`src/rtl/nqcpu_pkg.sv`:
```
// Shared definitions for the nqcpu pipeline: the ALU->mem control bundle,
// the mem-stage state encoding and the lane-steering phases.
package nqcpu_pkg;

  localparam int unsigned BUNDLE_W = 42;

  // MSB-first field order matches the bundle layout [41:0].
  typedef struct packed {
    logic [15:0] data;         // [41:26]
    logic [1:0]  reg_write;    // [25:24] {H,L}
    logic [2:0]  reg_dest;     // [23:21]
    logic        set_pc;       // [20]
    logic        mem_rd_word;  // [19]
    logic        mem_rd;       // [18]
    logic        mem_wr_word;  // [17]
    logic        mem_wr;       // [16]
    logic [15:0] mem_addr;     // [15:0]
  } alu_mem_bundle_t;

  typedef enum logic [1:0] {
    ST_IDLE = 2'd0,
    ST_ACC1 = 2'd1,
    ST_ACC2 = 2'd2,
    ST_WB   = 2'd3
  } mem_state_t;

  typedef enum logic [1:0] {
    PH_BYTE   = 2'd0,
    PH_WORD   = 2'd1,
    PH_ODD_HI = 2'd2,
    PH_ODD_LO = 2'd3
  } lane_phase_t;

  function automatic logic is_mem_op(input alu_mem_bundle_t b);
    return b.mem_rd | b.mem_wr;
  endfunction

  // A write wins over a simultaneous read, so its width is the one that counts.
  function automatic logic is_word_op(input alu_mem_bundle_t b);
    return b.mem_wr ? b.mem_wr_word : b.mem_rd_word;
  endfunction

  function automatic logic is_split_op(input alu_mem_bundle_t b);
    return is_word_op(b) & b.mem_addr[0];
  endfunction

  function automatic lane_phase_t first_phase(input alu_mem_bundle_t b);
    if (!is_word_op(b))   return PH_BYTE;
    else if (b.mem_addr[0]) return PH_ODD_HI;
    else                  return PH_WORD;
  endfunction

endpackage

```
`src/rtl/mem_lane_align.sv`:
```
// Combinational lane steering: word address, byte enables and write-data
// replication for one bus access, plus read-lane selection.
module mem_lane_align
  import nqcpu_pkg::*;
(
  input  lane_phase_t phase_i,
  input  logic [15:0] addr_i,
  input  logic [15:0] wdata_i,
  input  logic [1:0]  rd_be_i,
  input  logic [15:0] rdata_i,
  output logic [14:0] waddr_o,
  output logic [1:0]  be_o,
  output logic [15:0] wdata_o,
  output logic [7:0]  rd_byte_o
);

  logic [15:0] addr_inc;

  // Second half of an odd word wraps 0xFFFF -> 0x0000 by plain 16-bit overflow.
  assign addr_inc = addr_i + 16'd1;

  // NOTE: every output gets a default before the case so no latch is inferred.
  always_comb begin
    waddr_o = addr_i[15:1];
    be_o    = 2'b00;
    wdata_o = '0;
    case (phase_i)
      PH_BYTE: begin
        be_o    = addr_i[0] ? 2'b10 : 2'b01;
        wdata_o = {wdata_i[7:0], wdata_i[7:0]};
      end
      PH_WORD: begin
        be_o    = 2'b11;
        wdata_o = wdata_i;
      end
      PH_ODD_HI: begin
        be_o    = 2'b10;
        wdata_o = {wdata_i[7:0], wdata_i[7:0]};
      end
      PH_ODD_LO: begin
        waddr_o = addr_inc[15:1];
        be_o    = 2'b01;
        wdata_o = {wdata_i[15:8], wdata_i[15:8]};
      end
      default: ;
    endcase
  end

  assign rd_byte_o = (rd_be_i == 2'b10) ? rdata_i[15:8] : rdata_i[7:0];

endmodule

```
`src/rtl/mem_stage.sv`:
```
// Memory-access / writeback stage: byte/word loads and stores on a 16-bit
// little-endian bus, odd-word splitting, and register-file / PC writeback.
module mem_stage
  import nqcpu_pkg::*;
(
  input  logic                clk,
  input  logic                rst_n,
  input  logic                en,
  input  logic [BUNDLE_W-1:0] ctrl_in,
  output logic                busy,
  output logic                done,
  output logic                mem_req,
  output logic                mem_we,
  output logic [14:0]         mem_waddr,
  output logic [1:0]          mem_be,
  output logic [15:0]         mem_wdata,
  input  logic [15:0]         mem_rdata,
  input  logic                mem_ack,
  output logic [1:0]          rf_we,
  output logic [2:0]          rf_dest,
  output logic [15:0]         rf_data,
  output logic                pc_set,
  output logic [15:0]         pc_value
);

  alu_mem_bundle_t ctrl;
  assign ctrl = ctrl_in;

  mem_state_t      state_q, state_d;
  alu_mem_bundle_t op_q, op_d;
  logic            req_q, req_d;
  logic            we_q, we_d;
  logic [14:0]     waddr_q, waddr_d;
  logic [1:0]      be_q, be_d;
  logic [15:0]     wdata_q, wdata_d;
  logic [7:0]      hi_byte_q, hi_byte_d;
  logic            done_q, done_d;
  logic [1:0]      rf_we_q, rf_we_d;
  logic [2:0]      rf_dest_q, rf_dest_d;
  logic [15:0]     rf_data_q, rf_data_d;
  logic            pc_set_q, pc_set_d;
  logic [15:0]     pc_value_q, pc_value_d;

  lane_phase_t     al_phase;
  logic [15:0]     al_addr, al_data;
  logic [14:0]     al_waddr;
  logic [1:0]      al_be;
  logic [15:0]     al_wdata;
  logic [7:0]      al_rd_byte;

  // In IDLE the aligner programs the first access from the incoming bundle;
  // afterwards it only ever needs to produce the second half of a split.
  always_comb begin
    al_phase = PH_ODD_LO;
    al_addr  = op_q.mem_addr;
    al_data  = op_q.data;
    if (state_q == ST_IDLE) begin
      al_phase = first_phase(ctrl);
      al_addr  = ctrl.mem_addr;
      al_data  = ctrl.data;
    end
  end

  mem_lane_align u_align (
    .phase_i   (al_phase),
    .addr_i    (al_addr),
    .wdata_i   (al_data),
    .rd_be_i   (be_q),
    .rdata_i   (mem_rdata),
    .waddr_o   (al_waddr),
    .be_o      (al_be),
    .wdata_o   (al_wdata),
    .rd_byte_o (al_rd_byte)
  );

  alu_mem_bundle_t wb_src;
  logic            retire;
  logic [15:0]     result;
  logic [15:0]     wb_value;

  always_comb begin
    state_d    = state_q;
    op_d       = op_q;
    req_d      = req_q;
    we_d       = we_q;
    waddr_d    = waddr_q;
    be_d       = be_q;
    wdata_d    = wdata_q;
    hi_byte_d  = hi_byte_q;
    done_d     = 1'b0;
    rf_we_d    = '0;
    rf_dest_d  = '0;
    rf_data_d  = '0;
    pc_set_d   = 1'b0;
    pc_value_d = '0;
    retire     = 1'b0;
    result     = '0;
    wb_src     = (state_q == ST_IDLE) ? ctrl : op_q;

    case (state_q)
      ST_IDLE: begin
        if (en) begin
          op_d = ctrl;
          if (is_mem_op(ctrl)) begin
            state_d = ST_ACC1;
            req_d   = 1'b1;
            we_d    = ctrl.mem_wr;
            waddr_d = al_waddr;
            be_d    = al_be;
            wdata_d = al_wdata;
          end else begin
            retire = 1'b1;
          end
        end
      end
      ST_ACC1: begin
        if (mem_ack) begin
          if (is_split_op(op_q)) begin
            // Keep the request up and move straight to the second byte.
            state_d   = ST_ACC2;
            hi_byte_d = al_rd_byte;
            waddr_d   = al_waddr;
            be_d      = al_be;
            wdata_d   = al_wdata;
          end else begin
            retire = 1'b1;
            result = is_word_op(op_q) ? mem_rdata : {al_rd_byte, al_rd_byte};
          end
        end
      end
      ST_ACC2: begin
        if (mem_ack) begin
          retire = 1'b1;
          result = {al_rd_byte, hi_byte_q};
        end
      end
      ST_WB: begin
        state_d = ST_IDLE;
      end
      default: state_d = ST_IDLE;
    endcase

    wb_value = (wb_src.mem_rd && !wb_src.mem_wr) ? result : wb_src.data;

    if (retire) begin
      state_d    = ST_WB;
      req_d      = 1'b0;
      we_d       = 1'b0;
      waddr_d    = '0;
      be_d       = '0;
      wdata_d    = '0;
      done_d     = 1'b1;
      rf_we_d    = wb_src.reg_write;
      rf_dest_d  = wb_src.reg_dest;
      rf_data_d  = wb_value;
      pc_set_d   = wb_src.set_pc;
      pc_value_d = wb_value;
    end
  end

  // NOTE: sequential state uses non-blocking assignments so all registers
  // update together from the values computed in the combinational block.
  always_ff @(posedge clk) begin
    if (!rst_n) begin
      state_q    <= ST_IDLE;
      op_q       <= '0;
      req_q      <= 1'b0;
      we_q       <= 1'b0;
      waddr_q    <= '0;
      be_q       <= '0;
      wdata_q    <= '0;
      hi_byte_q  <= '0;
      done_q     <= 1'b0;
      rf_we_q    <= '0;
      rf_dest_q  <= '0;
      rf_data_q  <= '0;
      pc_set_q   <= 1'b0;
      pc_value_q <= '0;
    end else begin
      state_q    <= state_d;
      op_q       <= op_d;
      req_q      <= req_d;
      we_q       <= we_d;
      waddr_q    <= waddr_d;
      be_q       <= be_d;
      wdata_q    <= wdata_d;
      hi_byte_q  <= hi_byte_d;
      done_q     <= done_d;
      rf_we_q    <= rf_we_d;
      rf_dest_q  <= rf_dest_d;
      rf_data_q  <= rf_data_d;
      pc_set_q   <= pc_set_d;
      pc_value_q <= pc_value_d;
    end
  end

  assign busy      = (state_q != ST_IDLE);
  assign done      = done_q;
  assign mem_req   = req_q;
  assign mem_we    = we_q;
  assign mem_waddr = waddr_q;
  assign mem_be    = be_q;
  assign mem_wdata = wdata_q;
  assign rf_we     = rf_we_q;
  assign rf_dest   = rf_dest_q;
  assign rf_data   = rf_data_q;
  assign pc_set    = pc_set_q;
  assign pc_value  = pc_value_q;

endmodule

```
`config.mk`:
```
export PLATFORM = asap7
export DESIGN_NAME = mem_stage
export DESIGN_NICKNAME = d
export VERILOG_FILES = /design/src/rtl/nqcpu_pkg.sv /design/src/rtl/mem_lane_align.sv /design/src/rtl/mem_stage.sv
export SDC_FILE = /design/constraint.sdc
export NUM_CORES = 1
export LEC_CHECK = 0
export BUFFER_PORTS_ARGS = -buffer_cell BUFx2_ASAP7_75t_R
export CAP_MARGIN = 5
export CORE_ASPECT_RATIO = 1.25
export CORE_MARGIN = 2
export CORE_UTILIZATION = 51
export CORNER = TC
export DETAILED_ROUTE_END_ITERATION = 8
export PLACE_DENSITY = 0.84
export SYNTH_ARGS = -nofsm -noshare
export SYNTH_HDL_FRONTEND = slang
export SYNTH_SLANG_ARGS = --single-unit
```
`constraint.sdc`:
```
# times in ps, capacitances in fF
create_clock -name clk -period 400 [get_ports clk]
set_input_delay 80 -clock clk [delete_from_list [all_inputs] [get_ports clk]]
set_output_delay 80 -clock clk [all_outputs]
set_load 1 [all_outputs]
```
# Word-level counts from Yosys, hierarchy flattened
# Index checks and enable logic that the tools add are counted.
[totals]
register_bits = 110
elab_cells = 102
input_bits = 62
output_inout_bits = 75
[classes]
muxes = 47
n_eq_ne = 15
n_addsub = 1
reduce_logical = 15
bitwise_logic = 3
[op_table]
columns = ["cell", "count"]
rows = [
  ["$mux 16", 11],
  ["$mux 15", 5],
  ["$pmux 16 s2", 2],
  ["$pmux 16 s3", 1],
  ["$mux 42", 1],
  ["$pmux 15 s2", 1],
  ["$mux 2", 13],
  ["$add 16x1->16 const B", 1],
  ["$eq 2x2->1 const B", 5],
  ["$reduce_and 5->1", 2],
  ["$ne 3x3->1 const B", 3],
  ["$mux 1", 8],
  ["$mux 8", 1],
  ["$pmux 2 s4", 1],
  ["$ne 2x2->1 const B", 3],
  ["$pmux 2 s3", 1],
  ["$reduce_and 3->1", 2],
  ["$eq 2x1->1 const B", 2],
  ["$logic_not 2->1", 2],
  ["$pmux 2 s2", 1],
  ["$reduce_and 2->1", 2],
  ["$reduce_bool 2->1", 2],
  ["$reduce_bool 4->1", 1],
  ["$reduce_or 2->1", 2],
  ["8 further kinds", 8],
]

# Logic depth before layout (Yosys ltp)
# Gate-level depths: netlist (run 1).
[logic_depth]
ltp_word = 9
ltp_mapped = 9
depth_no_buf = 7

# Hierarchy
# A second synthesis (run 1) with hierarchy kept.
[unflattened]
cells_unflattened = 666
area_unflattened_um2 = 84.156
[modules_own_cells]
columns = ["mod", "area_per_inst_um2", "cells_each", "instances"]
rows = [
  ["mem_stage", 74.402, 573, 1],
  ["mem_lane_align", 9.754, 93, 1],
]

# Least setup slack after synthesis (run 1)
# No wires, ideal clock.
[synth_path]
kind = "input-to-reg"
start = "input port en"
end = "register waddr_q[8], in the netlist mem_waddr[8]"
slack_ps = 107.2
cell_stages = 7
arrival_time_ps = 272.7
required_time_ps = 379.9
cell_sequence = "BUFx2 > NAND2x2 > OR3x1 > AND4x1 > BUFx3 > OA21x2 > AND3x2"
[synth_between]
elab_chain_len = 3
word_cells_on_any_way = 5
cone_classes = "1 x eq/ne; 2 x mux; 2 x reduce/logical"
[synth_lines]
columns = ["item", "line_no", "source"]
rows = [
  ["start, declared", "mem_stage.sv:8", "input logic en,"],
  ["$mux 1", "mem_stage.sv:102", "if (en) begin"],
  ["$pmux 1 s3", "mem_stage.sv:100", "case (state_q)"],
  ["$reduce_or 2->1 (no line)", "n/a", ""],
  ["end signal, assigned", "mem_stage.sv:184", "waddr_q <= waddr_d;"],
  ["end, declared", "mem_stage.sv:33", "logic [14:0] waddr_q, waddr_d;"],
]
# Parallel ways exist; a longest one is shown, timed or not.
# A chain may end at the register's enable or synchronous reset.

# Worst setup path after layout (run 1)
[layout_path]
start = "register state_q[0]"
end = "output port busy"
[layout_between]
elab_chain_len = 1
[layout_lines]
columns = ["item", "line_no", "source"]
rows = [
  ["start, declared", "mem_stage.sv:29", "mem_state_t state_q, state_d;"],
  ["start signal, assigned", "mem_stage.sv:180", "state_q <= state_d;"],
  ["$reduce_bool 2->1", "mem_stage.sv:197", "assign busy = (state_q != ST_IDLE);"],
  ["end, declared", "mem_stage.sv:10", "output logic busy,"],
]
# Every way passes these cells.

==> key figures, run 1 <==
Floorplanning
  – Core Area: 166 sq um
  – Row cnt: 53
  – Horiz. Die Dim: around 16 microns
  – Boundary Pins: around 140
  – Die Area: slightly below 300 sq um
  – Initial Utilization: approximately 52%
  – Die height: 18.6 microns

Placed design
  – Post-DP HPWL: ~1500 microns
  – Placed cells: 884
  – GP Congestion: approximately 0.57
  – Port Buffers: roughly 140

Synthesis
  – Post-synth cell types: 36
  – Net count after synthesis: 761
  – Synth top area cells: DFFHQNx1, OA211x2, NAND2x1, OA21x2, BUFx2
  – Synthesis-stage register bit count: 110
  – Share of the synthesized area in the top cell type: around 37%
  – Cell taking the most area after synthesis: DFFHQNx1
  – Fraction of registers with async set/reset: 0%
  – Syn Std Cell Area: just under 90 sq um
  – Yosys warning count: 1
  – Post-Syn Area per Cell: around 0.12 sq um
  – Post-synth top flop: DFFHQNx1
  – Post-synthesis sequential area ratio: ~37%
  – Synth Instances: 699

Critical path
  – Kind of start point of the critical path: flip-flop
  – CP max FO: around 60
  – Crit path DAT: around 300 ps
  – Setup crit end kind: output pin
  – FF-to-FF path depth: 4
  – Critical path class: flip-flop to output pin
  – CP required: between 300 and 400 ps

CTS
  – Clock root buffer: BUFx4
  – TritonCTS Buffers: 9
  – Clk Latency, worst-skew pair: 68 ps
  – H-tree depth: 3
  – CTS tree: done
  – CTS Buffer Depth: 2
  – Clock net sink count: 110
  – Clock transition at path regs: around 32 ps

GRT
  – GRT overflow: 0
  – Vias in the first global route: between 5,000 and 6,000
  – First-pass GRT wire length: between 3000 and 4000 microns
  – Overall Global Routing Usage: 8.25%
  – Pin count of the biggest net entering global routing: 80

Detailed routing
  – Via Count: roughly 6,500
  – # DRC: 0
  – Detailed Route WL: between 2000 and 2500 microns
  – 1st-iter DRT viols: ~200
  – Number of detailed-route iterations in the first pass: 4
  – Vias per cell: about 7.3
  – Final ANT Viol Nets: 0
  – Wire length per cell: 2.24 microns

Min path
  – Hold Crit Class: input port to flip-flop
  – Hold path cells: 2

STA
  – Final Hold Fails: 0
  – Peak Freq: ~2.6 GHz
  – Relative slew margins: between 10% and 20%
  – Final min period: approximately 380 ps
  – Worst-Margin Slew: between 200 and 300 ps
  – Period Utilization, post-route: a little over nine tenths
  – Max-slew violation count: 0
  – Setup TNS: 0 ps
  – Hold Slack: 40.0 ps
  – # setup viols final: 0
  – Unrepaired setup endpoints after global routing: false
  – Worst-case clock skew: between 4 and 5 ps

Power and ir drop
  – P_leak: 85.9 nW
  – Pwr Density: slightly above 8000 nW/um^2
  – Pwr Total: ~0.00079 W
  – Max VDD drop: around 2.1 mV

Layout
  – Synth-to-Final Area Change: 12.1%
  – Fill cells: approximately 930
  – Final Util: 58.7%
  – Inserted Diodes: 0
  – Most frequent cells in the layout: BUFx2, DFFHQNx1, OA211x2
  – Finished Layout Cells: approximately 900
  – Commonest non-fill, non-tap cell in the layout: BUFx2
  – Final nets: between 800 and 900
  – Share of post-route cells with drive strength above 1: 47.2%

Run
  – Max Cap Violations: 0

Status
  – Status: complete, no violations
==> critical path, stage by stage (launching register included) <==
cell and delay [ps]:
DFFHQNx2 75, AND2x4 43, INVx3 34, BUFx12f 35
BUFx2 30
==> power by group <==
group | switching [W] | internal [W]
Combinational | 0.000122 | 0.000120
Clock | 0.000113 | 0.0000519
Sequential | 0.0000197 | 0.000366
==> per-layer routing <==
| metal | wire [microns] | share of wire, % | track usage, % | vias up |
|---|---|---|---|---|
| M7 | 0 | 0 | 0 | - |
| M2 | 663 | 33 | 16.8 | 3421 |
| M3 | 951 | 47 | 16.2 | 442 |
| M4 | 231 | 11 | 2.55 | 106 |
| M6 | 0 | 0 | 0 | 0 |
| M5 | 175 | 8.7 | 4.83 | 0 |
| M1 | - | - | - | 2577 |
==> cell families after synthesis <==
family / Yosys count / synth area share [%]
AOI/OAI and AO/OA: 233 / 30.5
and+or+nand+nor: 188 / 19.8
buffers and inverters: 158 / 11.0
DFF: 110 / 36.9
xor gates and xnor gates: 10 / 1.89
==> Yosys cell counts (2+ instances only) <==
cell type / count
DFFHQNx1: 110
OA211x2: 101
INVx1: 86
NAND2x1: 71
BUFx2: 55
OA21x2: 46
AO21x1: 39
AND2x2: 21
AND3x1: 21
AO221x1: 19
OR2x2: 19
NOR2x1: 18
OR3x1: 17
AOI21x1: 12
AND4x1: 7
BUFx3: 7
BUFx6f: 7
XNOR2x2: 7
AOI211x1: 5
AO22x1: 4
INVx2: 3
NAND2x2: 3
OR4x1: 3
XNOR2x1: 3
AND2x4: 2
AND3x2: 2
OA22x2: 2
==> final timing paths <==
| path | startpoint | endpoint | slack (ps) |
|---|---|---|---|
| worst max register to register | state_q[0] | op_q[4] | 54 |
| worst max-delay path | state_q[0] | busy | 19 |
| worst min register to register | mem_req | mem_req | 58 |
| worst min-delay path | ctrl_in[20] | pc_set | 40 |
==> per-stage QoR <==
stage	instance area [sq um]	setup WS (ps)
after CTS	97.4	0.664
after detailed placement	95.5	38.5
final	97.5	19.1
after floorplan	87.0	107
after global placement	95.5	43.0
after global routing	97.5	9.63
==> cell type report <==
type	count	area, sq um	area share [%]
inverter	89	3.95	4.05
sequential	110	32.1	32.9
clock buffer	10	0.991	1.02
tap	106	3.09	3.17
clock inverter	6	0.758	0.777
timing repair buffer	150	11.3	11.6
multi-input combinational	431	45.3	46.5
==> flip-flops by register name, summed over array words and instances, names as in the netlist <==
name	count
mem_req	1
state_q	2
done	1
mem_wdata	16
rf_dest	3
rf_we	2
pc_set	1
mem_waddr	15
op_q	42
pc_value	16
mem_we	1
mem_be	2
hi_byte_q	8
==> what timing repair did <==
item,in CTS,in global routing
hold buffers,0,0
setup endpoints to repair,1,1
setup buffers,0,2
gates cloned,0,0
gates resized for setup,4,1
No activity file was read; power rests on OpenSTA's default activity.
==> run 2: changes to the inputs <==
--- a/config.mk
+++ b/config.mk
@@ -13,6 +13,10 @@
 export CORNER = TC
 export DETAILED_ROUTE_END_ITERATION = 8
 export PLACE_DENSITY = 0.84
+export REMOVE_ABC_BUFFERS = 1
+export SLEW_MARGIN = 20
 export SYNTH_ARGS = -nofsm -noshare
 export SYNTH_HDL_FRONTEND = slang
+export SYNTH_HIERARCHICAL = 1
+export SYNTH_MINIMUM_KEEP_SIZE = 0
 export SYNTH_SLANG_ARGS = --single-unit
==> run 2 against run 1 <==
Net effect: clock power rose by 13%; fmax fell by 1.9%; clock-buffer cell count rose by 3; sequential cell count did not move.
==> key figures, run 2 <==
STA
  – Worst-Margin Slew: approximately 200 ps
  – Worst-case clock skew: 4.51 ps
  – Final Hold Fails: 0
  – Period Utilization, post-route: between 90% and 100%
  – Relative slew margins: 38.4%
  – Peak Freq: between 2 and 3 GHz
  – Hold Slack: between 40 and 50 ps
  – Slack of the critical path: ~12 ps
  – Unrepaired setup endpoints after global routing: false
  – # setup viols final: 0
  – Final min period: about 390 ps
  – Max-slew violation count: 0

Critical path
  – Buffers & Inverters on Critical Path: 3
  – Kind of start point of the critical path: flip-flop
  – Crit path max-delay family: buffers and inverters
  – FF-to-FF path depth: 10
  – Critical path class: flip-flop to output pin
  – CP peak stage delay: between 60 and 70 ps
  – Setup crit end kind: output pin
  – CP max FO: 43
  – Worst R2R End: mem_waddr[14]
  – Crit path DAT: ~310 ps
  – Critical path cell sequence: AND2x4 > INVx4 > BUFx10 > BUFx2
  – FF-to-FF setup slack: 14 ps
  – CP required: around 320 ps
  – Slowest stage cell, crit path: DFFHQNx1
  – Reg-to-Reg Start: state_q[1]

Detailed routing
  – # DRC: 0
  – Final ANT Viol Nets: 0
  – Via Count: ~6,300
  – Routed wl M3: about 930 microns
  – Number of detailed-route iterations in the first pass: 4
  – 1st-iter DRT viols: 169
  – Detailed Route WL: 1870 microns
  – Wire length per cell: 2.16 microns
  – Vias per cell: about 7.2
  – Routed M4 length: roughly 170 microns
  – Routed M2 length: 657 microns

Synthesis
  – Post-synthesis adder-cell area fraction: 0%
  – Fraction of registers with async set/reset: 0%
  – Post-synthesis sequential area ratio: a little under two fifths
  – Post-synth top flop: DFFHQNx1
  – Xor-xnor portion of the synthesized cell area: 2.91%
  – Post-synth cell types: 33
  – Count leader, synth: DFFHQNx1
  – Share of the synthesized area in the top cell type: 38.1%
  – Compound-Gate Fraction of Synth Area: between 20% and 30%
  – Synth Instances: ~670
  – Yosys warning count: 33
  – Largest family of logic cells by synthesized area: compound AO/OA/AOI/OAI gates
  – Post-Syn Area per Cell: around 0.13 sq um
  – Cell taking the most area after synthesis: DFFHQNx1
  – Synth top area cells: DFFHQNx1, OA211x2, NAND2x1, BUFx2, INVx1
  – Syn Std Cell Area: between 80 and 90 sq um
  – Simple-gate share of the synthesized area: between 20% and 30%
  – Synth cell count leaders: DFFHQNx1, OA211x2, NAND2x1, INVx1, BUFx2
  – Synthesis-stage register bit count: 110

Floorplanning
  – Core Area: about 160 sq um
  – Die Area: around 280 sq um
  – Row cnt: 52
  – Horiz. Die Dim: approximately 15 microns
  – Die height: 18.4 microns
  – Boundary Pins: between 100 and 150
  – Initial Utilization: between 50 and 60%

Layout
  – Synth-to-Final Area Change: 12.9%
  – Max reg flops: 42
  – Commonest non-fill, non-tap cell in the layout: BUFx2
  – Fill cells: around 800
  – Final Cell Area: ~95 sq um
  – Most flops, register: op_q
  – Inserted Diodes: 0
  – Share of post-route cells with drive strength above 1: between 40% and 50%
  – Final nets: 820
  – Final Util: between 50% and 60%
  – Most frequent cells in the layout: BUFx2, DFFHQNx1, OA211x2

Power and ir drop
  – Pwr Density: about 8900 nW/um^2
  – P_leak: slightly above 80 nW
  – Max VDD drop: 2.56 mV
  – Pwr Total: ~0.00085 W

Placed design
  – Placed inst area: between 90 and 100 sq um
  – Port Buffers: 136
  – Post-DP HPWL: 1430 microns
  – DP Worst Slack: roughly 21 ps
  – GP Congestion: between 0.5 and 0.6

CTS
  – CTS tree: done
  – Post-CTS Setup Inserts: 0
  – Clock transition at path regs: roughly 31 ps
  – H-tree depth: 3
  – CTS Buffer Depth: 2
  – Hold_buf cts: 0
  – Clock net sink count: 110
  – Clk Latency, worst-skew pair: about 67 ps
  – TritonCTS Buffers: 9
  – Clock root buffer: BUFx4

GRT
  – Overall Global Routing Usage: a little under 8%
  – Vias in the first global route: roughly 5,700
  – First-pass GRT wire length: 2880 microns
  – Pin count of the biggest net entering global routing: 85
  – GRT overflow: 0

Run
  – Max Cap Violations: 0

Min path
  – Hold endpoint: op_q[15]
  – Hold path cells: 2
  – Hold Path Origin: ctrl_in[15]
  – Hold Crit Class: input port to flip-flop

Status
  – Status: complete, no violations
[run 2: cells by family (layout without fill, tap and decap cells)]
group,count (synthesis),after routing
AOI/OAI and AO/OA,209,209
xor gates and xnor gates,15,15
buffers and inverters,142,238
DFF,110,110
and+or+nand+nor,190,190
[run 2: stage by stage]
stage                     instances  setup TNS (ps)
final                           866               0
after global routing            866               0
after CTS                       866               0
after detailed placement        852               0
after global placement          852               0
after floorplan                 602           -8376
[run 2: how the worst max path moves through the flow]
stage	depth (start not counted)	from	slack [ps]	endpoint
3_5_place_dp	10	state_q[1]	21	mem_waddr[14]
6_report	4	state_q[0]	12	busy
3_3_place_gp	10	state_q[1]	28	mem_waddr[14]
4_1_cts	10	state_q[1]	18	mem_waddr[14]
2_1_floorplan	5	state_q[0]	-181	mem_be[0]
5_1_grt	4	state_q[0]	4	busy
[run 2: metal layers]
| metal | part of all wire (%) | track usage (%) |
|---|---|---|
| M2 | 35 | 16.1 |
| M3 | 50 | 16.0 |
| M4 | 9.1 | 1.90 |
| M5 | 6.0 | 3.82 |
| M6 | 0 | 0 |
| M7 | 0 | 0 |
[run 2: layout make-up]
type                       instances  area [sq um]  share of cell area (%)
clock buffer                      13          1.71                    1.80
inverter                          78          3.46                    3.64
sequential                       110          32.1                    33.8
clock inverter                     2         0.146                   0.153
timing repair buffer             145          10.9                    11.4
tap                              104          3.03                    3.19
multi-input combinational        414          43.7                    46.0
[run 2: timing repair]
action                     4_1_cts  5_1_grt
setup endpoints to repair        1        0
hold endpoints to repair         0        0
resized for setup                2        0
[run 2: worst reg2reg max path: cells and delay by family, from the launching register on]
kind | cells | stage delay (ps)
and+or+nand+nor | 6 | 204
xor gates and xnor gates | 1 | 23
buffers and inverters | 1 | 29
DFF | 1 | 62
AOI/OAI and AO/OA | 2 | 57
[run 2: power by group]
part | leakage (nW) | total [W] | switching, W | internal [W]
Clock | 2.39 | 0.000187 | 0.000104 | 0.0000831
Sequential | 24.6 | 0.000383 | 0.0000163 | 0.000367
Combinational | 55.3 | 0.000275 | 0.000135 | 0.000141
Total | 82.3 | 0.000846 | 0.000255 | 0.000591
==> run 3: changes to the inputs <==
--- a/config.mk
+++ b/config.mk
@@ -7,7 +7,7 @@
 export LEC_CHECK = 0
 export BUFFER_PORTS_ARGS = -buffer_cell BUFx2_ASAP7_75t_R
 export CAP_MARGIN = 5
-export CORE_ASPECT_RATIO = 1.25
+export CORE_ASPECT_RATIO = 2
 export CORE_MARGIN = 2
 export CORE_UTILIZATION = 51
 export CORNER = TC
==> run 3 against run 2 <==
Net effect: clock power shrank 9%; global-route usage grew 0.37 points; worst setup slack gained 0.65 ps; cell count grew 3.5%; clock skew is essentially flat; critical path depth grew 6; die area grew 2.0%; non-clock buffer count grew 2; hold slack lost 0.52 ps; clock-buffer cell count shrank 2; critical path type is now flip-flop to flip-flop; routed wire length grew 7.6%; via count grew 1.1%.
==> key figures, run 3 (synthesized netlist as in run 2, its figures left out) <==
Layout
  – Fill cells: ~840
  – Final nets: slightly above 800
  – Synth-to-Final Area Change: 13.7%
  – Commonest non-fill, non-tap cell in the layout: BUFx2
  – Share of post-route cells with drive strength above 1: between 40% and 50%
  – Inserted Diodes: 0
  – Most flops, register: op_q
  – Max reg flops: 42
  – Most frequent cells in the layout: BUFx2, DFFHQNx1, OA211x2

STA
  – Final Hold Fails: 0
  – Final min period: between 300 and 400 ps
  – Peak Freq: between 2 and 3 GHz
  – Slack of the critical path: about 12 ps
  – # setup viols final: 0
  – Max-slew violation count: 0
  – Worst-Margin Slew: approximately 150 ps
  – Worst-case clock skew: 4.54 ps
  – Relative slew margins: between 50 and 60%
  – Unrepaired setup endpoints after global routing: false
  – Period Utilization, post-route: a little over nine tenths

Floorplanning
  – Boundary Pins: about 140
  – Core Area: ~160 sq um
  – Die height: about 22 microns
  – Initial Utilization: 52.4%
  – Horiz. Die Dim: ~13 microns
  – Row cnt: 66
  – Die Area: 290 sq um

Critical path
  – FF-to-FF setup slack: 12 ps
  – Critical path class: flip-flop to flip-flop
  – CP required: 465 ps
  – Crit path DAT: 453 ps
  – Kind of start point of the critical path: flip-flop
  – Setup crit end kind: flip-flop
  – CP max FO: 35

GRT
  – GRT overflow: 0
  – Pin count of the biggest net entering global routing: 85
  – Vias in the first global route: around 6,000
  – Overall Global Routing Usage: about 8.1%
  – First-pass GRT wire length: around 3000 microns

CTS
  – Clock root buffer: BUFx4
  – CTS Buffer Depth: 2
  – TritonCTS Buffers: 9
  – Clock transition at path regs: around 32 ps
  – H-tree depth: 3
  – Hold_buf cts: 0
  – Clk Latency, worst-skew pair: around 67 ps
  – Clock net sink count: between 100 and 150
  – CTS tree: done
  – # resized after CTS: 0
  – Post-CTS Setup Inserts: 0

Placed design
  – GP Congestion: approximately 0.57
  – Port Buffers: between 100 and 150
  – Post-DP HPWL: approximately 1500 microns
  – DP Worst Slack: around 20 ps

Power and ir drop
  – Max VDD drop: roughly 2.6 mV
  – Pwr Density: 8710 nW/um^2
  – P_leak: between 80 and 90 nW
  – Pwr Total: between 0.0008 and 0.0009 W

Run
  – Max Cap Violations: 0

Detailed routing
  – 1st-iter DRT viols: roughly 210
  – Wire length per cell: 2.25 microns
  – Vias per cell: a little over 7
  – Via Count: 6,343
  – # DRC: 0
  – Detailed Route WL: between 2000 and 2500 microns
  – Number of detailed-route iterations in the first pass: 6
  – Final ANT Viol Nets: 0

Min path
  – Hold Crit Class: input port to flip-flop

Status
  – Status: complete, no violations
==> run 3: changes by cell type in the layout (fill, tap and decap cells not counted), sizes merged <==
cell | previous run | this run
INV | 80 | 82
==> run 3: report_power, final <==
group | total (W) | switching [W] | internal, W
sequential | 0.000384 | 0.0000167 | 0.000367
clock | 0.000171 | 0.000110 | 0.0000615
combinational | 0.000278 | 0.000138 | 0.000140
total | 0.000833 | 0.000264 | 0.000569
==> run 3: cell type report <==
class	count	area (sq um)	area share, %
multi-input combinational	414	43.7	45.7
sequential	110	32.1	33.5
timing repair buffer	147	10.9	11.4
tap	132	3.85	4.02
inverter	78	3.44	3.60
clock buffer	11	1.24	1.30
clock inverter	4	0.365	0.381
==> run 3: worst paths after layout <==
path | start | endpoint | cells after the start
min | ctrl_in[15] | op_q[15] | 2
max | state_q[0] | mem_waddr[4] | 10
min reg2reg | op_q[16] | op_q[16] | 1
max reg2reg | state_q[0] | mem_waddr[4] | 10
==> run 3: worst max-delay path, stage by stage (launching register included) <==
cell and delay (ps):
DFFHQNx1 63, AND2x4 27, INVx3 34, NAND2x1 24, OA21x2 27, AND4x1 45, BUFx3 30, AND4x1 36
XOR2x2 29, OR2x2 22, OA211x2 35
==> run 3: metal layers <==
| layer | track usage, % | wire length, microns | up-vias | part of all wire, % |
|---|---|---|---|---|
| M1 | - | - | 2457 | - |
| M2 | 14.3 | 614 | 3369 | 30 |
| M3 | 18.1 | 1060 | 416 | 53 |
| M4 | 2.60 | 192 | 99 | 9.5 |
| M5 | 4.28 | 147 | 2 | 7.3 |
| M6 | 0 | 0 | 0 | 0 |
| M7 | 0 | 0 | - | 0 |
==> run 3: stage by stage <==
stage               TNS (ps)  cell area [sq um]  std cells  hold slack, ps  util [%]
floorplan              -8376               79.3        602            58.8         -
global placement           0               94.0        881            60.9      58.5
detailed placement         0               94.0        881            62.6      58.5
CTS                        0               95.6        896            37.9      59.5
global route               0               95.6        896            34.8      59.5
finish                     0               95.6        896            40.4      59.5
